Note: the PDK is modified. The flow below ran on IHP SG13G2 with a modified .lib file, in which the cells' delays, pin capacitances and power were randomly rescaled. The results are therefore not those of the original IHP SG13G2. The other PDK files (.lef, .gds, wire RC) are unchanged.

[src/rtl/clkdiv_multi_pkg.sv]
// Shared constants, types and helpers for the multi-channel clock divider.
package clkdiv_pkg;

    localparam int DEF_CHANNELS = 4;
    localparam int DEF_WIDTH    = 8;

    typedef logic [DEF_WIDTH-1:0] div_t;

    // Width of a channel index; never narrower than one bit.
    function automatic int ch_idx_w(input int n);
        if (n <= 1) begin
            return 1;
        end else begin
            return $clog2(n);
        end
    endfunction

endpackage

[src/rtl/clkdiv_multi_if.sv]
// Configuration and status bundle between the controller and the divider block.
interface clkdiv_multi_if
    import clkdiv_pkg::*;
#(
    parameter int CHANNELS = DEF_CHANNELS,
    parameter int WIDTH    = DEF_WIDTH
);

    localparam int CH_W = ch_idx_w(CHANNELS);

    logic                cfg_we;
    logic [CH_W-1:0]     cfg_ch;
    logic [WIDTH-1:0]    cfg_div;
    logic [CHANNELS-1:0] clk_out;
    logic [CHANNELS-1:0] tick;
    logic [CHANNELS-1:0] active;
    logic [CHANNELS-1:0] pending;

    modport master (
        output cfg_we, cfg_ch, cfg_div,
        input  clk_out, tick, active, pending
    );

    modport slave (
        input  cfg_we, cfg_ch, cfg_div,
        output clk_out, tick, active, pending
    );

endinterface

[src/rtl/clkdiv_multi_channel.sv]
// One divider channel: shadow/active ratio, period-boundary apply, counter, toggle and tick.
module clkdiv_channel
    import clkdiv_pkg::*;
#(
    parameter int WIDTH = DEF_WIDTH
) (
    input  logic             clk,
    input  logic             rst,
    input  logic             en,
    input  logic             sync,
    input  logic             wr_en,
    input  logic [WIDTH-1:0] wr_div,
    output logic             clk_out,
    output logic             tick,
    output logic             active,
    output logic             pending
);

    localparam logic [WIDTH-1:0] ZERO = {WIDTH{1'b0}};
    localparam logic [WIDTH-1:0] ONE  = {{(WIDTH-1){1'b0}}, 1'b1};

    logic [WIDTH-1:0] act_d_r;
    logic [WIDTH-1:0] shd_d_r;
    logic             pend_r;
    logic [WIDTH-1:0] cnt_r;
    logic             out_r;
    logic             tick_r;
    logic             active_r;

    logic [WIDTH-1:0] shd_nxt_s;
    logic             pend_in_s;
    logic             terminal_s;
    logic             period_end_s;
    logic             apply_s;
    logic [WIDTH-1:0] act_nxt_s;
    logic             pend_nxt_s;
    logic [WIDTH-1:0] cnt_nxt_s;
    logic             out_nxt_s;
    logic             tick_nxt_s;

    // Next-state logic; a write on the apply edge is forwarded straight into act_d.
    always_comb begin
        shd_nxt_s    = wr_en ? wr_div : shd_d_r;
        pend_in_s    = wr_en | pend_r;
        terminal_s   = (act_d_r != ZERO) && (cnt_r == (act_d_r - ONE));
        // Only a falling toggle ends a period, so applies never cut a high phase short.
        period_end_s = en && terminal_s && out_r;
        apply_s      = pend_in_s && (sync || (act_d_r == ZERO) || period_end_s);

        act_nxt_s  = act_d_r;
        pend_nxt_s = pend_in_s;
        cnt_nxt_s  = cnt_r;
        out_nxt_s  = out_r;
        tick_nxt_s = 1'b0;

        if (apply_s) begin
            act_nxt_s  = shd_nxt_s;
            pend_nxt_s = 1'b0;
            cnt_nxt_s  = ZERO;
            out_nxt_s  = 1'b0;
        end else if (sync) begin
            cnt_nxt_s = ZERO;
            out_nxt_s = 1'b0;
        end else if (act_d_r == ZERO) begin
            cnt_nxt_s = ZERO;
            out_nxt_s = 1'b0;
        end else if (!en) begin
            cnt_nxt_s = cnt_r;
            out_nxt_s = out_r;
        end else if (terminal_s) begin
            cnt_nxt_s  = ZERO;
            out_nxt_s  = ~out_r;
            tick_nxt_s = ~out_r;
        end else begin
            cnt_nxt_s = cnt_r + ONE;
        end
    end

    // Channel state registers.
    always_ff @(posedge clk) begin
        if (rst) begin
            act_d_r  <= ZERO;
            shd_d_r  <= ZERO;
            pend_r   <= 1'b0;
            cnt_r    <= ZERO;
            out_r    <= 1'b0;
            tick_r   <= 1'b0;
            active_r <= 1'b0;
        end else begin
            act_d_r  <= act_nxt_s;
            shd_d_r  <= shd_nxt_s;
            pend_r   <= pend_nxt_s;
            cnt_r    <= cnt_nxt_s;
            out_r    <= out_nxt_s;
            tick_r   <= tick_nxt_s;
            active_r <= (act_nxt_s != ZERO);
        end
    end

    assign clk_out = out_r;
    assign tick    = tick_r;
    assign active  = active_r;
    assign pending = pend_r;

endmodule

[src/rtl/clkdiv_multi.sv]
// Multi-channel programmable clock divider: config write decode plus per-channel dividers.
module clkdiv_multi
    import clkdiv_pkg::*;
#(
    parameter int CHANNELS = DEF_CHANNELS,
    parameter int WIDTH    = DEF_WIDTH
) (
    input  logic           clk,
    input  logic           rst,
    input  logic           en,
    input  logic           sync,
    clkdiv_multi_if.slave  bus
);

    localparam int CH_W = ch_idx_w(CHANNELS);

    wire [CHANNELS-1:0] clk_out_s;
    wire [CHANNELS-1:0] tick_s;
    wire [CHANNELS-1:0] active_s;
    wire [CHANNELS-1:0] pending_s;

    // Indices at or beyond CHANNELS match no channel, so such writes are dropped.
    for (genvar i = 0; i < CHANNELS; i++) begin : g_ch
        wire wr_en_s = bus.cfg_we && (bus.cfg_ch == CH_W'(i));

        clkdiv_channel #(
            .WIDTH (WIDTH)
        ) u_ch (
            .clk     (clk),
            .rst     (rst),
            .en      (en),
            .sync    (sync),
            .wr_en   (wr_en_s),
            .wr_div  (bus.cfg_div),
            .clk_out (clk_out_s[i]),
            .tick    (tick_s[i]),
            .active  (active_s[i]),
            .pending (pending_s[i])
        );
    end

    assign bus.clk_out = clk_out_s;
    assign bus.tick    = tick_s;
    assign bus.active  = active_s;
    assign bus.pending = pending_s;

endmodule

[src/flat_wrapper.sv]
// flat-port wrapper written by rule: the top's interface ports become plain ports
module clkdiv_multi_flat import clkdiv_pkg::*;
#(
    parameter int CHANNELS = DEF_CHANNELS,
    parameter int WIDTH    = DEF_WIDTH
)
  (clk, rst, en, sync, bus_cfg_we, bus_cfg_ch, bus_cfg_div, bus_clk_out, bus_tick, bus_active, bus_pending);
  clkdiv_multi_if #(.CHANNELS(CHANNELS), .WIDTH(WIDTH)) bus_i ();
  input  logic clk;
  input  logic rst;
  input  logic en;
  input  logic sync;
  input wire logic [$bits(bus_i.cfg_we)-1:0] bus_cfg_we;
  input wire logic [$bits(bus_i.cfg_ch)-1:0] bus_cfg_ch;
  input wire logic [$bits(bus_i.cfg_div)-1:0] bus_cfg_div;
  output wire logic [$bits(bus_i.clk_out)-1:0] bus_clk_out;
  output wire logic [$bits(bus_i.tick)-1:0] bus_tick;
  output wire logic [$bits(bus_i.active)-1:0] bus_active;
  output wire logic [$bits(bus_i.pending)-1:0] bus_pending;
  assign bus_i.cfg_we = bus_cfg_we;
  assign bus_i.cfg_ch = bus_cfg_ch;
  assign bus_i.cfg_div = bus_cfg_div;
  assign bus_clk_out = bus_i.clk_out;
  assign bus_tick = bus_i.tick;
  assign bus_active = bus_i.active;
  assign bus_pending = bus_i.pending;
  clkdiv_multi #(.CHANNELS(CHANNELS), .WIDTH(WIDTH)) u_core (.clk(clk), .rst(rst), .en(en), .sync(sync), .bus(bus_i));
endmodule
[config.mk]
export PLATFORM = ihp-sg13g2
export DESIGN_NAME = clkdiv_multi_flat
export DESIGN_NICKNAME = d
export VERILOG_FILES = /design/src/rtl/clkdiv_multi_pkg.sv /design/src/rtl/clkdiv_multi_if.sv /design/src/rtl/clkdiv_multi_channel.sv /design/src/rtl/clkdiv_multi.sv /design/src/flat_wrapper.sv
export SDC_FILE = /design/constraint.sdc
export NUM_CORES = 1
export LEC_CHECK = 0
export ABC_AREA = 1
export BUFFER_PORTS_ARGS = -buffer_cell sg13g2_buf_2
export CAP_MARGIN = 20
export CORE_MARGIN = 24
export CORE_UTILIZATION = 50
export CTS_CLUSTER_DIAMETER = 120
export DETAILED_ROUTE_END_ITERATION = 10
export LIB_FILES = /design/modified/sg13g2_stdcell_typ_1p20V_25C.lib
export PLACE_DENSITY_LB_ADDON = 0.15
export SYNTH_ARGS = -nofsm -noshare
export SYNTH_HDL_FRONTEND = slang
export SYNTH_HIERARCHICAL = 1
export SYNTH_SLANG_ARGS = --single-unit
[constraint.sdc]
create_clock -name clk -period 2.5 [get_ports clk]
set_input_delay 0.75 -clock clk [delete_from_list [all_inputs] [get_ports clk]]
set_output_delay 0.75 -clock clk [all_outputs]
set_load 0.02 [all_outputs]
[ihp-sg13g2_excerpts/config.mk]
# Excerpt of ihp-sg13g2/config.mk
# A value set with ?= is a default, which the design's own settings replace.
export DONT_USE_CELLS += \
sg13g2_lgcp_1 \
sg13g2_sighold \
sg13g2_slgcp_1 \
sg13g2_dfrbp_2
export MIN_ROUTING_LAYER    ?= Metal2
export MAX_ROUTING_LAYER    ?= Metal5
[ihp-sg13g2_excerpts/tech.lef]
# Excerpt of ihp-sg13g2/lef/sg13g2_tech.lef
LAYER Metal2
  TYPE ROUTING ;
  DIRECTION VERTICAL ;
  PITCH 0.48 ;
  WIDTH 0.20 ;
END Metal2
LAYER Metal3
  TYPE ROUTING ;
  DIRECTION HORIZONTAL ;
  PITCH 0.42 ;
  WIDTH 0.20 ;
END Metal3
LAYER Metal4
  TYPE ROUTING ;
  DIRECTION VERTICAL ;
  PITCH 0.48 ;
  WIDTH 0.20 ;
END Metal4
LAYER Metal5
  TYPE ROUTING ;
  DIRECTION HORIZONTAL ;
  PITCH 0.42 ;
  WIDTH 0.20 ;
END Metal5
# Excerpt of ihp-sg13g2/lef/sg13g2_stdcell.lef
SITE CoreSite
  CLASS CORE ;
  SIZE 0.48 BY 3.78 ;
END CoreSite
[ihp-sg13g2_excerpts/setRC.tcl]
# Excerpt of ihp-sg13g2/setRC.tcl
# kohm/um and pF/um, for estimates until the routed wires are extracted.
set_layer_rc -layer Metal2 -resistance 2.53519E-03 -capacitance 1.69121E-04
set_layer_rc -layer Metal3 -resistance 1.54329E-03 -capacitance 1.82832E-04
set_layer_rc -layer Metal4 -resistance 6.31424E-04 -capacitance 1.66454E-04
set_layer_rc -layer Metal5 -resistance 6.84051E-04 -capacitance 8.57431E-05
set_wire_rc -signal -resistance 2.07259E-03 -capacitance 1.73072E-04
set_wire_rc -clock -resistance 2.48603E-03 -capacitance 1.44812E-04
[ihp-sg13g2_excerpts/modified/cells.lib]
/* modified .lib: these are not the original PDK's values */
/* Excerpt of the modified library that the flow read. It holds, for a selection of cell families,
   the type with the most instances after synthesis of run 1. Some cells of the worst setup path
   after layout of run 1 are included. Delay tables are given for some arcs of that path, cut to the
   rows and columns near its slews and loads. Where several tables fit an arc's edges, the slowest
   sets its delay; tables that set no delay on this path are left out. The other tables are samples,
   cut to their first index points. Everything else is left out. */
/* /design/modified/sg13g2_stdcell_typ_1p20V_25C.lib (modified) */
library (sg13g2_stdcell_typ_1p20V_25C) {
  delay_model : table_lookup;
  capacitive_load_unit (1,pf);
  leakage_power_unit : "1pW";
  time_unit : "1ns";
  voltage_unit : "1V";
  nom_voltage : 1.2;
  power_lut_template (POWER_7x7ds1) {
    variable_1 : input_transition_time;
    variable_2 : total_output_net_capacitance;
  }
  lu_table_template (TIMING_DELAY_7x7ds1) {
    variable_1 : input_net_transition;
    variable_2 : total_output_net_capacitance;
  }
  power_lut_template (passive_POWER_7x1ds1) {
    variable_1 : input_transition_time;
  }
  cell (sg13g2_a21oi_1) {
    area : 9.072;
    cell_leakage_power : 252.994;
    pin (Y) {
      direction : "output";
      function : "!((A1*A2)+B1)";
      max_capacitance : 0.3;
      timing () {
        related_pin : "B1";
        timing_sense : negative_unate;
        timing_type : combinational;
        when : "(A1 * !A2)";
        cell_rise (TIMING_DELAY_7x7ds1) {
          index_1 ("0.0186, 0.0966");
          index_2 ("0.001, 0.0234");
          values ( \
            "0.0442518, 0.177882", \
            "0.0714742, 0.213119" \
          );
        }
      }
    }
    pin (A1) {
      direction : "input";
      capacitance : 0.00295364;
    }
    pin (A2) {
      direction : "input";
      capacitance : 0.0029885;
    }
    pin (B1) {
      direction : "input";
      capacitance : 0.00282072;
    }
  }
  cell (sg13g2_buf_1) {
    area : 7.2576;
    cell_leakage_power : 246.007;
    pin (X) {
      direction : "output";
      function : "A";
      max_capacitance : 0.3;
      timing () {
        related_pin : "A";
        timing_sense : positive_unate;
        timing_type : combinational;
        cell_rise (TIMING_DELAY_7x7ds1) {
          index_1 ("0.0186, 0.0966");
          index_2 ("0.0234, 0.039");
          values ( \
            "0.10609, 0.14618", \
            "0.13729, 0.177445" \
          );
        }
      }
    }
    pin (A) {
      direction : "input";
      capacitance : 0.00230866;
    }
  }
  cell (sg13g2_dfrbpq_1) {
    area : 48.9888;
    cell_leakage_power : 929.139;
    pin (Q) {
      direction : "output";
      function : "IQ";
      max_capacitance : 0.3;
      timing () {
        related_pin : "CLK";
        timing_sense : non_unate;
        timing_type : rising_edge;
        cell_rise (TIMING_DELAY_7x7ds1) {
          index_1 ("0.0186, 0.0966");
          index_2 ("0.001, 0.0234, 0.039");
          values ( \
            "0.193827, 0.274729, 0.328441", \
            "0.240415, 0.32203, 0.375886" \
          );
        }
      }
    }
    pin (CLK) {
      direction : "input";
      capacitance : 0.00318513;
      internal_power () {
        rise_power (passive_POWER_7x1ds1) {
          index_1 ("0.0186, 0.0966");
          values ( \
            "0.0149132, 0.0143917" \
          );
        }
      }
    }
    pin (D) {
      direction : "input";
      capacitance : 0.00163256;
    }
    pin (RESET_B) {
      direction : "input";
      capacitance : 0.00584966;
    }
    ff (IQ,IQN) {
      clear : "RESET_B'";
      clocked_on : "CLK";
      next_state : "D";
    }
  }
  cell (sg13g2_inv_1) {
    area : 5.4432;
    cell_leakage_power : 70.5636;
    pin (Y) {
      direction : "output";
      function : "!(A)";
      max_capacitance : 0.3;
    }
    pin (A) {
      direction : "input";
      capacitance : 0.00358431;
    }
  }
  cell (sg13g2_inv_2) {
    area : 7.2576;
    pin (Y) {
      direction : "output";
      function : "!(A)";
      max_capacitance : 0.6;
      timing () {
        related_pin : "A";
        timing_sense : negative_unate;
        timing_type : combinational;
        cell_rise (TIMING_DELAY_7x7ds1) {
          index_1 ("0.0966, 0.174, 0.3294");
          index_2 ("0.001, 0.0468");
          values ( \
            "0.0400596, 0.150792", \
            "0.0491785, 0.190525", \
            "0.0600644, 0.252384" \
          );
        }
      }
    }
    pin (A) {
      direction : "input";
      capacitance : 0.0070936;
    }
  }
  cell (sg13g2_nand2_1) {
    area : 7.2576;
    cell_leakage_power : 99.9321;
    pin (Y) {
      direction : "output";
      function : "!(A*B)";
      max_capacitance : 0.3;
      internal_power () {
        related_pin : "B";
        rise_power (POWER_7x7ds1) {
          index_1 ("0.0186, 0.0966, 0.174");
          index_2 ("0.001, 0.0234, 0.039");
          values ( \
            "0.0017647, 0.00189817, 0.00187584", \
            "0.00162669, 0.00177502, 0.00177972", \
            "0.00173194, 0.00171923, 0.0017528" \
          );
        }
      }
    }
    pin (A) {
      direction : "input";
      capacitance : 0.00282821;
    }
    pin (B) {
      direction : "input";
      capacitance : 0.00291856;
    }
  }
  cell (sg13g2_nand2_2) {
    area : 10.8864;
    pin (Y) {
      direction : "output";
      function : "!(A*B)";
      max_capacitance : 0.6;
      timing () {
        related_pin : "A";
        timing_sense : negative_unate;
        timing_type : combinational;
        cell_rise (TIMING_DELAY_7x7ds1) {
          index_1 ("0.0186, 0.0966");
          index_2 ("0.001, 0.0468");
          values ( \
            "0.0216715, 0.0918947", \
            "0.0413102, 0.137113" \
          );
        }
      }
    }
    pin (A) {
      direction : "input";
      capacitance : 0.00547979;
    }
    pin (B) {
      direction : "input";
      capacitance : 0.00559887;
    }
  }
  cell (sg13g2_nor2_1) {
    area : 7.2576;
    cell_leakage_power : 179.115;
    pin (Y) {
      direction : "output";
      function : "!(A+B)";
      max_capacitance : 0.3;
      timing () {
        related_pin : "A";
        timing_sense : negative_unate;
        timing_type : combinational;
        cell_rise (TIMING_DELAY_7x7ds1) {
          index_1 ("0.0186, 0.0966");
          index_2 ("0.001, 0.0234");
          values ( \
            "0.0553712, 0.22825", \
            "0.086606, 0.269333" \
          );
        }
      }
      timing () {
        related_pin : "B";
        timing_sense : negative_unate;
        timing_type : combinational;
        cell_rise (TIMING_DELAY_7x7ds1) {
          index_1 ("0.0186, 0.0966");
          index_2 ("0.001, 0.0234");
          values ( \
            "0.0467857, 0.221607", \
            "0.0769802, 0.268208" \
          );
        }
      }
    }
    pin (A) {
      direction : "input";
      capacitance : 0.00361841;
    }
    pin (B) {
      direction : "input";
      capacitance : 0.00347368;
    }
  }
  cell (sg13g2_o21ai_1) {
    area : 9.072;
    cell_leakage_power : 172.23;
    pin (Y) {
      direction : "output";
      function : "!((A1+A2)*B1)";
      max_capacitance : 0.3;
      timing () {
        related_pin : "A1";
        timing_sense : negative_unate;
        timing_type : combinational;
        cell_rise (TIMING_DELAY_7x7ds1) {
          index_1 ("0.0186, 0.0966, 0.174");
          index_2 ("0.001, 0.0234, 0.039");
          values ( \
            "0.0608258, 0.203501, 0.301195", \
            "0.086767, 0.232989, 0.330942", \
            "0.103634, 0.258226, 0.356537" \
          );
        }
      }
    }
    pin (A1) {
      direction : "input";
      capacitance : 0.00384357;
    }
    pin (A2) {
      direction : "input";
      capacitance : 0.00380828;
    }
    pin (B1) {
      direction : "input";
      capacitance : 0.00365898;
    }
  }
  cell (sg13g2_or2_1) {
    area : 9.072;
    cell_leakage_power : 241.28;
    pin (X) {
      direction : "output";
      function : "(A+B)";
      max_capacitance : 0.3;
      timing () {
        related_pin : "A";
        timing_sense : positive_unate;
        timing_type : combinational;
        cell_rise (TIMING_DELAY_7x7ds1) {
          index_1 ("0.0186, 0.0966");
          index_2 ("0.001, 0.0234");
          values ( \
            "0.0467844, 0.101543", \
            "0.0776302, 0.132823" \
          );
        }
      }
    }
    pin (A) {
      direction : "input";
      capacitance : 0.00266625;
    }
    pin (B) {
      direction : "input";
      capacitance : 0.00248089;
    }
  }
  cell (sg13g2_tiehi) {
    area : 7.2576;
    cell_leakage_power : 87.0991;
    pin (L_HI) {
      direction : "output";
      function : "1";
    }
  }
  cell (sg13g2_xnor2_1) {
    area : 14.5152;
    cell_leakage_power : 286.307;
    pin (Y) {
      direction : "output";
      function : "!(A^B)";
      max_capacitance : 0.3;
      timing () {
        related_pin : "A";
        timing_sense : non_unate;
        timing_type : combinational;
        cell_rise (TIMING_DELAY_7x7ds1) {
          index_1 ("0.0186, 0.0966");
          index_2 ("0.001, 0.0234, 0.039");
          values ( \
            "0.0473246, 0.162181, 0.240422", \
            "0.0712859, 0.190167, 0.268725" \
          );
        }
      }
      internal_power () {
        related_pin : "B";
        rise_power (POWER_7x7ds1) {
          index_1 ("0.0186, 0.0966, 0.174");
          index_2 ("0.001, 0.0234, 0.039");
          values ( \
            "0.00739783, 0.00736709, 0.00719925", \
            "0.00708425, 0.00723086, 0.00719523", \
            "0.00708944, 0.00724383, 0.00719269" \
          );
        }
      }
    }
    pin (A) {
      direction : "input";
      capacitance : 0.0047223;
    }
    pin (B) {
      direction : "input";
      capacitance : 0.00427418;
    }
  }
}
# results with the modified .lib
======== Cells and area after synthesis of run 1, for the excerpt's cell types ========
instances and area
  cell              number  area of all instances (sq um)
  nand2_1           145     1052.4
  dfrbpq_1          112     5486.7
  inv_1             112     609.6
  nor2_1            98      711.2
  xnor2_1           52      754.8
  o21ai_1           39      353.8
  inv_2             21      152.4
  a21oi_1           14      127.0
  nand2_2           11      119.8
  buf_1             10      72.6
  or2_1             4       36.3
  tiehi             4       29.0
  other types (16)  221     2315.2
  total             843     11820.8

======== Slew, load and delay along the final worst setup path of run 1 ========
Loads are pin plus wire capacitance. Wire resistance can move a delay away from a plain table lookup.
launch
  kind .................................... in2reg
  arrival at the input port ............... 0.7500 ns
arc by arc
  cell     pins     transitions   input wire delay (ns)  slew at the input (ns)  load (pF)  arc delay (ns)
  buf_2    A to X   rise to rise  0.0001                 0.0001                  0.0504     0.1116
  buf_2    A to X   rise to rise  0.0012                 0.1004                  0.0445     0.1483
  nand3_1  C to Y   rise to fall  0.0013                 0.0922                  0.0034     0.1020
  a21oi_1  B1 to Y  fall to rise  0.0000                 0.0594                  0.0042     0.0780
  nand2_1  A to Y   rise to fall  0.0000                 0.0662                  0.0041     0.0622
  nor2_1   B to Y   fall to rise  0.0000                 0.0457                  0.0036     0.0784
  nand3_1  A to Y   rise to fall  0.0000                 0.0688                  0.0082     0.1129
  inv_2    A to Y   fall to rise  0.0001                 0.1000                  0.0114     0.0659
  nand3_1  A to Y   rise to fall  0.0002                 0.0515                  0.0076     0.1018
  nand2_2  A to Y   fall to rise  0.0001                 0.0945                  0.0094     0.0583
  buf_1    A to X   rise to rise  0.0001                 0.0450                  0.0357     0.1478
  nand3_1  A to Y   rise to fall  0.0007                 0.1388                  0.0086     0.1395
  nand2_1  B to Y   fall to rise  0.0002                 0.1139                  0.0096     0.0934
  nand2_1  A to Y   rise to fall  0.0001                 0.0702                  0.0044     0.0648
  nor2_1   A to Y   fall to rise  0.0000                 0.0476                  0.0053     0.1008
  a21oi_1  A2 to Y  rise to fall  0.0001                 0.0852                  0.0049     0.0860
end of the path
  arrival ................................. 2.3061 ns
  data required time ...................... 2.6209 ns
  slack ................................... 0.3148 ns

# results with the modified .lib
==> impl_results.md, run 1 <==
- Antenna cells: 0
- Starting density of the core: 50.9%
- Fill cell count: 1342
- Die Ht: 202 um
- Endpoints failing setup: 0
- Slowest stage delay, CP: 150 ps
- Grt ovf: 0
- FF+latch count, synth: 112
- First-pass GRT wire length: 30100 um
- Die W: 202 um
- Total GRT Usage: 6.17%
- Multiplexer share of the synthesized area: 0%
- Worst r2r path cells: 15
- Io pins: 31
- Hold path start: u_core/g_ch[2].u_ch/shd_d_r[0]
- Core Box Area: 0.0232 sq mm
- Slew @ Worst Pin: 385 ps
- Register area share after synthesis: 46.4%
- Mapped cell area: 0.0118 sq mm
- Syn Area/Cell: 14.0 sq um
- Vias per Instance: 5.10
- Crit path kind: in -> reg
- Hpwl dp: 14400 um
- Final Skew: 3.47 ps
- CP top delay family: simple AND/OR/NAND/NOR gates
- Fin crit share: 87.4%
- Max cap viols: 0
- Post-CTS setup buffer count: 0
- Max-fanout violation count: 1
- Slowest cell on crit path: buf_2
- Drt first pass iters: 5
- Setup TNS: 0 ps
- Final Util: 58.6%
- Final hold violations: 0
- Most frequent CP cell: nand3_1
- Multi-input logic area: 0.00515 sq mm
- WL final: 18300 um
- Simple-Gate Fraction of Synth Area: 31.8%
- FF+latch area: 0.00549 sq mm
- H-tree depth: 4
- Crit end category: flop
- Clock sink total: 112
- Post-synthesis xor/xnor area fraction: 7.37%
- Clock tree buffer depth: 2
- Final hold slack: 408 ps
- CTS tree: built
- Fmax: 0.458 GHz
- Leak: 1.01 uW
- Routed length per instance: 18.0 um
- Die Area: 0.0407 sq mm
- Hold depth: 2
- Unique masters post-synth: 28
- Remaining DRCs: 0
- Startpoint types: input port
- CP cell instances: buf_2 > buf_2 > nand3_1 > a21oi_1 > nand2_1 > nor2_1 > nand3_1 > inv_2 > nand3_1 > nand2_2 > buf_1 > nand3_1 > nand2_1 > nand2_1 > nor2_1 > a21oi_1
- DR vias: 5177
- Clk root buf: buf_8
- Number of gates resized after cts: 0
- Worst hold path class: reg -> reg
- Final Wtd Congestion: 0.482
- Area Overhead vs Synth: 15.1%
- Levels on crit path: 16
- Status: complete, but fails checks
- Crit path max fanout: 8
- CP bufs+invs: 4
- Number of antenna violations at the first check in global routing: 0
- Clock slew at reported path FFs: 30 ps
- Largest net degree at the start of global routing: 17
- Worst Path Arrival: 2310 ps
- Commonest non-fill, non-tap cell in the layout: nand2_1
- Largest family of logic cells by synthesized area: simple AND/OR/NAND/NOR gates
- Reg-to-Reg End: u_core/g_ch[1].u_ch/active
- Relative slew slack: 84.7%
- Fraction of layout cells with a size suffix above 1: 9.75%
- First DRT Iteration DRCs: 153
- CTS Buf Count: 17
- Post-synthesis compound-gate area fraction: 4.39%
- PwrDens: 413 mW/mm^2
- Vias in the first global route: 5310
- Tapcell count: 0
- # hold bufs at CTS: 0
- Final Max Tran Viols: 0
- WHS Endpoint: u_core/g_ch[2].u_ch/shd_d_r[0]
- Worst VDD drop: 14200 uV
- Num rows: 40
- Syn Inst Count: 843
- Final min period: 2190 ps
- Routed Antenna Nets: 0
- Violated checks: max-fanout violations
- Nets: 1032
- Most frequent cells in the layout: nand2_1 (145), inv_1 (112), dfrbpq_1 (112), tiehi (112), nor2_1 (98)
- Worst reg2reg setup slack: 420 ps
- Tot Pwr: 5630 uW
- Clock Latency Late Sink: 280 ps
- Unrepaired setup endpoints after global routing: false
- Warnings from Yosys: 8
- R2R Path Start: u_core/g_ch[1].u_ch/act_d_r[1]
- Port Buffer Count: 30
- Worst EP required: 2620 ps
[synthesized netlist by cell type (all sizes together)]
cell,n,area (sq um)
nand2,156,1170
inv,139,849
dfrbpq,112,5490
nor2,107,809
nand3,79,717
xnor2,52,755
nand2b,48,435
o21ai,39,354
nand4,36,392
buf,23,308
a21oi,14,127
nor2b,9,85.3
xor2,8,116
or2,7,68.9
nand3b,4,50.8
tiehi,4,29.0
a21o,3,38.1
nor3,3,27.2
[how the worst max path moves through the flow]
stage,start,end,slack [ps]
floorplan,en,u_core/g_ch[3].u_ch/cnt_r[7],450
global placement,en,u_core/g_ch[1].u_ch/active,60
detailed placement,en,u_core/g_ch[1].u_ch/active,40
CTS,en,u_core/g_ch[1].u_ch/active,340
global route,en,u_core/g_ch[3].u_ch/cnt_r[7],150
finish,en,u_core/g_ch[1].u_ch/active,310
[worst register-to-register path: stages, from the launching register on]
cell	delay, ps
dfrbpq_1	270
nor2_2	140
nand3_1	160
inv_2	70
nand3_1	90
xnor2_1	110
xnor2_1	120
nor2_2	140
nand3_1	140
nand2_2	60
buf_1	150
nand3_1	140
nand2_1	90
nand2_1	60
nor2_1	100
a21oi_1	90
[per-layer routing]
layer	GRT usage, %	vias to the layer above	wire [um]
Metal5	0	-	18
Metal4	0	2	333
Metal3	9.91	68	7900
Metal2	15.4	2163	10100
Metal1	-	2944	-
[logic make-up after synthesis]
family / after synthesis
buffers and inverters: 162
other: 4
and+or+nand+nor: 449
AOI/OAI and AO/OA: 56
DFF: 112
xor gates and xnor gates: 60
[cell type report]
cell class,count,share of cell area (%)
flip-flops and latches,112,40.3
multi-input cells,565,37.8
inverters,139,6.24
tie cells,112,5.97
clock buffers,17,5.51
repair buffers,70,4.15
[sequential cells by signal (all words and copies together), names as in the netlist]
| register | cells |
|---|---|
| u_core/g_ch.u_ch/pending | 4 |
| u_core/g_ch.u_ch/cnt_r | 32 |
| u_core/g_ch.u_ch/act_d_r | 32 |
| u_core/g_ch.u_ch/tick | 4 |
| u_core/g_ch.u_ch/clk_out | 4 |
| u_core/g_ch.u_ch/shd_d_r | 32 |
| u_core/g_ch.u_ch/active | 4 |
[report_power, final]
group / internal (uW) / switching (uW)
Sequential: 3440 / 36.0
Clock: 938 / 531
Combinational: 267 / 416
[stage by stage]
| stage | area (sq um) | cells | setup slack (ps) |
|---|---|---|---|
| 2_1_floorplan | 12600 | 951 | 453 |
| 3_3_place_gp | 12900 | 998 | 60.0 |
| 3_5_place_dp | 12900 | 998 | 42.6 |
| 4_1_cts | 13600 | 1015 | 343 |
| 5_1_grt | 13600 | 1015 | 149 |
| 6_report | 13600 | 1015 | 315 |
No activity file was read; power rests on OpenSTA's default activity.
==> run 2: changes to the inputs <==
Settings changed: RECOVER_POWER set to 50.
# results with the modified .lib
==> run 2 against run 1 <==
  * The run still ends with max-fanout violations unresolved
  * Die area did not move
  * Sequential share of layout area increased by 0.22 points
  * Combinational power shrank 2%
  * Register-to-register slack got worse by 40 ps
  * Cell area down 0.55%
  * Worst setup slack gained 6.4 ps
  * Non-clock buffer count stayed put
  * Hold slack barely moved
  * Clock-buffer cell count unchanged
  * Core utilization down 0.32 points
  * Maximum frequency rose by 0.29%
  * Largest cell class unchanged
  * Highest routed layer is now Metal4
==> impl_results.md, run 2 (synthesis gave the netlist of run 1 again) <==
- Crit path max fanout: 8 (unchanged)
- Cell total after placement: 998 (unchanged)
- Port Buffer Count: 30 (unchanged)
- Die W: 202 um (unchanged)
- Multi-input logic area: 0.00510 sq mm (was 0.00515 sq mm)
- Final hold violations: 0 (unchanged)
- Vias per Instance: 5.06 (was 5.10)
- Antenna cells: 0 (unchanged)
- H-tree depth: 4 (unchanged)
- PwrDens: 415 mW/mm^2 (was 413 mW/mm^2)
- Worst VDD drop: 12800 uV (was 14200 uV)
- CP top delay family: simple AND/OR/NAND/NOR gates (unchanged)
- Worst EP required: 2630 ps (was 2620 ps)
- Status: complete, but fails checks (unchanged)
- Die Area: 0.0407 sq mm (unchanged)
- Crit end category: flop (unchanged)
- Final hold slack: 408 ps (about the same)
- Clock tree buffer depth: 2 (unchanged)
- Most frequent CP cell: nand2_1 (was nand3_1)
- Clock slew at reported path FFs: 30 ps (about the same)
- DR vias: 5134 (was 5177)
- Hpwl dp: 14400 um (unchanged)
- Routed Metal4 length: 394 um (was 333 um)
- Largest regs: u_core/g_ch.u_ch/act_d_r (32), u_core/g_ch.u_ch/cnt_r (32), u_core/g_ch.u_ch/shd_d_r (32) (unchanged)
- Clock sink total: 112 (unchanged)
- CTS Buf Count: 17 (unchanged)
- Clk root buf: buf_8 (unchanged)
- Slowest stage delay, CP: 150 ps (about the same)
- Num rows: 40 (unchanged)
- Io pins: 31 (unchanged)
- Fill cell count: 1351 (was 1342)
- CTS tree: built (unchanged)
- Routed Antenna Nets: 0 (unchanged)
- Largest net degree at the start of global routing: 17 (unchanged)
- Grt ovf: 0 (unchanged)
- Worst Path Arrival: 2310 ps (about the same)
- Leak: 1.01 uW (about the same)
- Unrepaired setup endpoints after global routing: false (unchanged)
- Die Ht: 202 um (unchanged)
- Starting density of the core: 50.9% (unchanged)
- Most frequent cells in the layout: nand2_1 (153), inv_1 (112), dfrbpq_1 (112), tiehi (112), nor2_1 (101) (was nand2_1 (145), inv_1 (112), dfrbpq_1 (112), tiehi (112), nor2_1 (98))
- Area Overhead vs Synth: 14.5% (was 15.1%)
- Fmax: 0.459 GHz (was 0.458 GHz)
- Post-CTS setup buffer count: 0 (unchanged)
- Clock Latency Late Sink: 280 ps (about the same)
- Relative slew slack: 85.1% (was 84.7%)
- DRT Metal2 WL: 9970 um (was 10100 um)
- WL final: 18300 um (about the same)
- First DRT Iteration DRCs: 175 (was 153)
- Final min period: 2180 ps (was 2190 ps)
- Violated checks: max-fanout violations (unchanged)
- Cell Count, Final, Fillers Out: 1015 (unchanged)
- Fraction of layout cells with a size suffix above 1: 6.90% (was 9.75%)
- Drt first pass iters: 4 (was 5)
- Number of antenna violations at the first check in global routing: 0 (unchanged)
- Fin crit share: 87.2% (was 87.4%)
- Endpoints failing setup: 0 (unchanged)
- Total GRT Usage: 6.17% (unchanged)
- Setup TNS: 0 ps (unchanged)
- Slew @ Worst Pin: 374 ps (was 385 ps)
- Number of gates resized after cts: 0 (unchanged)
- Worst hold path class: reg -> reg (unchanged)
- Remaining DRCs: 0 (unchanged)
- Wire length on Metal3: 7910 um (was 7900 um)
- CP cell instances: buf_2 > nand2_1 > nor2b_1 > nand2_1 > nor2_1 > nand3_1 > nor2_1 > nand3_1 > nand2_1 > nand2_1 > buf_1 > nand3_1 > inv_2 > buf_1 > nand4_1 > inv_1 (was buf_2 > buf_2 > nand3_1 > a21oi_1 > nand2_1 > nor2_1 > nand3_1 > inv_2 > nand3_1 > nand2_2 > buf_1 > nand3_1 > nand2_1 > nand2_1 > nor2_1 > a21oi_1)
- Startpoint types: input port (unchanged)
- Slowest cell on crit path: buf_1 (was buf_2)
- Max-fanout violation count: 1 (unchanged)
- Final Max Tran Viols: 0 (unchanged)
- FF+latch area: 0.00549 sq mm (unchanged)
- Crit path kind: in -> reg (unchanged)
- # hold bufs at CTS: 0 (unchanged)
- Final Wtd Congestion: 0.482 (unchanged)
- CP bufs+invs: 5 (was 4)
- First-pass GRT wire length: 30100 um (unchanged)
- Commonest non-fill, non-tap cell in the layout: nand2_1 (unchanged)
- Max cap viols: 0 (unchanged)
- Core Box Area: 0.0232 sq mm (unchanged)
- Final Skew: 3.27 ps (was 3.47 ps)
- Tapcell count: 0 (unchanged)
- Routed length per instance: 18.0 um (about the same)
- Nets: 1032 (unchanged)
- Vias in the first global route: 5310 (unchanged)
==> run 2: metal layers <==
layer	share of wire (%)	vias to the layer above	global-route usage (%)
Metal5	0	-	0
Metal4	2.2	0	0
Metal3	43	65	9.91
Metal2	55	2128	15.4
Metal1	-	2941	-
==> run 2: worst register-to-register path, stage by stage (launching register included) <==
cell and delay (ps):
dfrbpq_1 270, nor2_1 170, nand4_1 230, xnor2_1 130
nand2_1 60, nand3_1 110, nor2_1 160, nand3_1 120
nand2_1 80, nand2_1 170, buf_1 140, nand2_1 60
nand2_1 70, nand2_1 50, nor2_1 60, a21oi_1 80
==> run 2: cell type report <==
cell class              instances  share of cell area [%]
clock buffers                  17                    5.54
flip-flops and latches        112                    40.5
inverters                     139                    6.27
repair buffers                 70                    3.94
multi-input cells             565                    37.7
tie cells                     112                    6.01
==> run 2: final timing paths <==
path / from / end / slack [ps] / depth (start not counted)
setup / recovery: en / u_core/g_ch[3].u_ch/cnt_r[4] / 320 / 16
hold / removal: u_core/g_ch[2].u_ch/shd_d_r[0] / u_core/g_ch[2].u_ch/shd_d_r[0] / 410 / 2
setup reg to reg: u_core/g_ch[2].u_ch/act_d_r[1] / u_core/g_ch[2].u_ch/active / 380 / 15
hold reg to reg: u_core/g_ch[2].u_ch/shd_d_r[0] / u_core/g_ch[2].u_ch/shd_d_r[0] / 410 / 2
==> run 2: per-stage QoR <==
stage | utilization (%) | area [sq um] | total power [uW] | setup WS, ps
global placement | 55.4 | 12900 | 4170 | 60.0
global route | 58.3 | 13500 | 5810 | 99.5
detailed placement | 55.4 | 12900 | 4180 | 42.6
CTS | 58.6 | 13600 | 5660 | 343
finish | 58.3 | 13500 | 5620 | 321
floorplan | - | 12600 | 4050 | 453
==> run 2: power breakdown <==
part           internal, uW  switching (uW)
Sequential             3440            35.5
Clock                   938             534
Combinational           261             411
Total                  4640             981
==> run 3: changes to the inputs <==
==> constraint.sdc (replaced) <==
create_clock -name clk -period 2.5 [get_ports clk]
set_input_delay 0 -clock clk [delete_from_list [all_inputs] [get_ports clk]]
set_output_delay 0 -clock clk [all_outputs]
set_load 0.02 [all_outputs]
# results with the modified .lib
==> run 3 against run 2 <==
  * The flow still finishes with violations (max-fanout violations)
  * Cell area is 0.21% higher
  * Critical path depth decreased by 1
  * Clock skew is 1.1 ps higher
  * Clock-buffer cell count unchanged
  * Register-to-register slack got worse by 20 ps
  * Die area did not move
  * Maximum frequency rose by 1.6%
  * Flip-flop and latch count unchanged
  * Non-clock buffer count is 1 higher
  * Global-route usage did not move
  * Combinational power decreased by 0.9%
  * Sequential power about the same
  * Critical path type is now reg -> reg
==> impl_results.md, run 3 (synthesis gave the netlist of run 1 again) <==
- Status: complete, but fails checks (unchanged)
- Violated checks: max-fanout violations (unchanged)
- CTS tree: built (unchanged)
- Hold path start: bus_cfg_div[7] (was u_core/g_ch[2].u_ch/shd_d_r[0])
- Final instance area: 0.0136 sq mm (was 0.0135 sq mm)
- CP bufs+invs: 2 (was 5)
- Worst Path Arrival: 2260 ps (was 2310 ps)
- Slew @ Worst Pin: 376 ps (was 374 ps)
- CTS Buf Count: 17 (unchanged)
- Number of antenna violations at the first check in global routing: 0 (unchanged)
- WL final: 18000 um (was 18300 um)
- Io pins: 31 (unchanged)
- Final Max Tran Viols: 0 (unchanged)
- Clock sink total: 112 (unchanged)
- First-pass GRT wire length: 30400 um (was 30100 um)
- Vias per Instance: 5.07 (was 5.06)
- Commonest non-fill, non-tap cell in the layout: nand2_1 (unchanged)
- DR vias: 5151 (was 5134)
- Crit path max fanout: 7 (was 8)
- Hold depth: 3 (was 2)
- Grt ovf: 0 (unchanged)
- PwrDens: 414 mW/mm^2 (was 415 mW/mm^2)
- Reg-to-Reg End: u_core/g_ch[0].u_ch/active (was u_core/g_ch[2].u_ch/active)
- Leak: 1.01 uW (about the same)
- Worst reg2reg setup slack: 360 ps (was 380 ps)
- Crit end category: flop (unchanged)
- Worst VDD drop: 30800 uV (was 12800 uV)
- Routed Antenna Nets: 0 (unchanged)
- Crit path kind: reg -> reg (was in -> reg)
- Clk root buf: buf_8 (unchanged)
- Setup TNS: 0 ps (unchanged)
- Largest net degree at the start of global routing: 17 (unchanged)
- Port Buffer Count: 30 (unchanged)
- CP top delay family: simple AND/OR/NAND/NOR gates (unchanged)
- Remaining DRCs: 0 (unchanged)
- Max-fanout violation count: 1 (unchanged)
- Wire length on Metal3: 7870 um (was 7910 um)
- Drt first pass iters: 6 (was 4)
- Area Overhead vs Synth: 14.8% (was 14.5%)
- Worst hold path class: in -> reg (was reg -> reg)
- Clock slew at reported path FFs: 30 ps (about the same)
- Final hold violations: 0 (unchanged)
- R2R Path Start: u_core/g_ch[0].u_ch/act_d_r[1] (was u_core/g_ch[2].u_ch/act_d_r[1])
- WHS Endpoint: u_core/g_ch[2].u_ch/shd_d_r[7] (was u_core/g_ch[2].u_ch/shd_d_r[0])
- Relative slew slack: 85.0% (was 85.1%)
- Core Box Area: 0.0232 sq mm (unchanged)
- Tot Pwr: 5610 uW (was 5620 uW)
- H-tree depth: 4 (unchanged)
- Tapcell count: 0 (unchanged)
- Die Area: 0.0407 sq mm (unchanged)
- Worst EP required: 2610 ps (was 2630 ps)
- Final Util: 58.4% (was 58.3%)
- Worst r2r path cells: 15 (unchanged)
- Clock tree buffer depth: 2 (unchanged)
- Number of gates resized after cts: 0 (unchanged)
- Fin crit share: 85.8% (was 87.2%)
- Hpwl dp: 14200 um (was 14400 um)
- Total GRT Usage: 6.17% (unchanged)
- Post-CTS setup buffer count: 0 (unchanged)
- Routed length per instance: 17.7 um (was 18.0 um)
- Num rows: 40 (unchanged)
- Final Skew: 4.40 ps (was 3.27 ps)
- DRT Metal2 WL: 9740 um (was 9970 um)
- Max Used Layer: Metal4 (unchanged)
- Post-DP Area: 0.0128 sq mm (was 0.0129 sq mm)
- Fmax: 0.466 GHz (was 0.459 GHz)
- Endpoints failing setup: 0 (unchanged)
- Vias in the first global route: 5321 (was 5310)
- Max cap viols: 0 (unchanged)
- Startpoint types: flop (was input port)
- Die Ht: 202 um (unchanged)
- Nets: 1033 (was 1032)
- First DRT Iteration DRCs: 145 (was 175)
- Unrepaired setup endpoints after global routing: false (unchanged)
- Slowest stage delay, CP: 270 ps (was 150 ps)
- Final Wtd Congestion: 0.484 (was 0.482)
- Antenna cells: 0 (unchanged)
- Most frequent cells in the layout: nand2_1 (149), inv_1 (113), dfrbpq_1 (112), tiehi (112), nor2_1 (104) (was nand2_1 (153), inv_1 (112), dfrbpq_1 (112), tiehi (112), nor2_1 (101))
- Starting density of the core: 50.9% (unchanged)
- Clock Latency Late Sink: 280 ps (about the same)
- Slowest cell on crit path: dfrbpq_1 (was buf_1)
- Routed Metal4 length: 336 um (was 394 um)
- CP cell instances: nor2_1 > nand3_1 > inv_2 > nand3_1 > xnor2_1 > xnor2_1 > nor2_1 > nand3_1 > nand2_2 > nand2_2 > buf_1 > o21ai_1 > nand2_1 > nor2_1 > a21oi_1 (was buf_2 > nand2_1 > nor2b_1 > nand2_1 > nor2_1 > nand3_1 > nor2_1 > nand3_1 > nand2_1 > nand2_1 > buf_1 > nand3_1 > inv_2 > buf_1 > nand4_1 > inv_1)
- Largest regs: u_core/g_ch.u_ch/act_d_r (32), u_core/g_ch.u_ch/cnt_r (32), u_core/g_ch.u_ch/shd_d_r (32) (unchanged)
- Die W: 202 um (unchanged)
- Fraction of layout cells with a size suffix above 1: 6.69% (was 6.90%)
- Final min period: 2140 ps (was 2180 ps)
-- run 3: power by group --
part / internal [uW] / switching [uW]
registers: 3440 / 34.5
logic: 261 / 404
clock network: 938 / 534
total: 4640 / 973
-- run 3: how the worst max path moves through the flow --
stage                                   start                      endpoint  slack [ps]  depth (start not counted)
2_1_floorplan  u_core/g_ch[0].u_ch/act_d_r[1]    u_core/g_ch[0].u_ch/active         760                         15
6_report       u_core/g_ch[0].u_ch/act_d_r[1]    u_core/g_ch[0].u_ch/active         360                         15
3_5_place_dp   u_core/g_ch[0].u_ch/act_d_r[1]  u_core/g_ch[0].u_ch/cnt_r[7]         440                         15
5_1_grt        u_core/g_ch[2].u_ch/act_d_r[1]    u_core/g_ch[2].u_ch/active         110                         15
3_3_place_gp   u_core/g_ch[0].u_ch/act_d_r[1]  u_core/g_ch[0].u_ch/cnt_r[7]         440                         15
4_1_cts        u_core/g_ch[0].u_ch/act_d_r[1]  u_core/g_ch[0].u_ch/cnt_r[7]         420                         16
-- run 3: final cells by class --
class,instances,area (sq um)
multi-input cells,565,5110
flip-flops and latches,112,5490
tie cells,112,813
clock buffers,17,749
inverters,139,844
repair buffers,71,564
fillers,1357,9660
-- run 3: worst reg2reg max path: cells and delay by family, from the launching register on --
kind | cells | stage delay, ps
AND/OR/NAND/NOR | 9 | 1060
flip-flops | 1 | 270
AO/OA/AOI/OAI | 2 | 240
buffers and inverters | 2 | 210
XOR/XNOR | 2 | 210
-- run 3: metal layers --
metal | up-vias | global-route usage, %
Metal2 | 2146 | 15.3
Metal1 | 2945 | -
Metal3 | 60 | 9.92
Metal5 | - | 0
Metal4 | 0 | 0
-- run 3: metrics by stage --
stage | cells | setup WS [ps] | hold slack [ps]
after floorplan | 951 | 764 | 172
after global placement | 996 | 442 | 190
after detailed placement | 996 | 437 | 199
after CTS | 1016 | 418 | 14.9
after global routing | 1016 | 115 | 32.0
final | 1016 | 355 | 24.1
-- run 3: what timing repair did --
| action | CTS | global route |
|---|---|---|
| hold endpoints to repair | 4 | 0 |
| endpoints found under the setup margin | 0 | 0 |
| hold buffers | 3 | 0 |
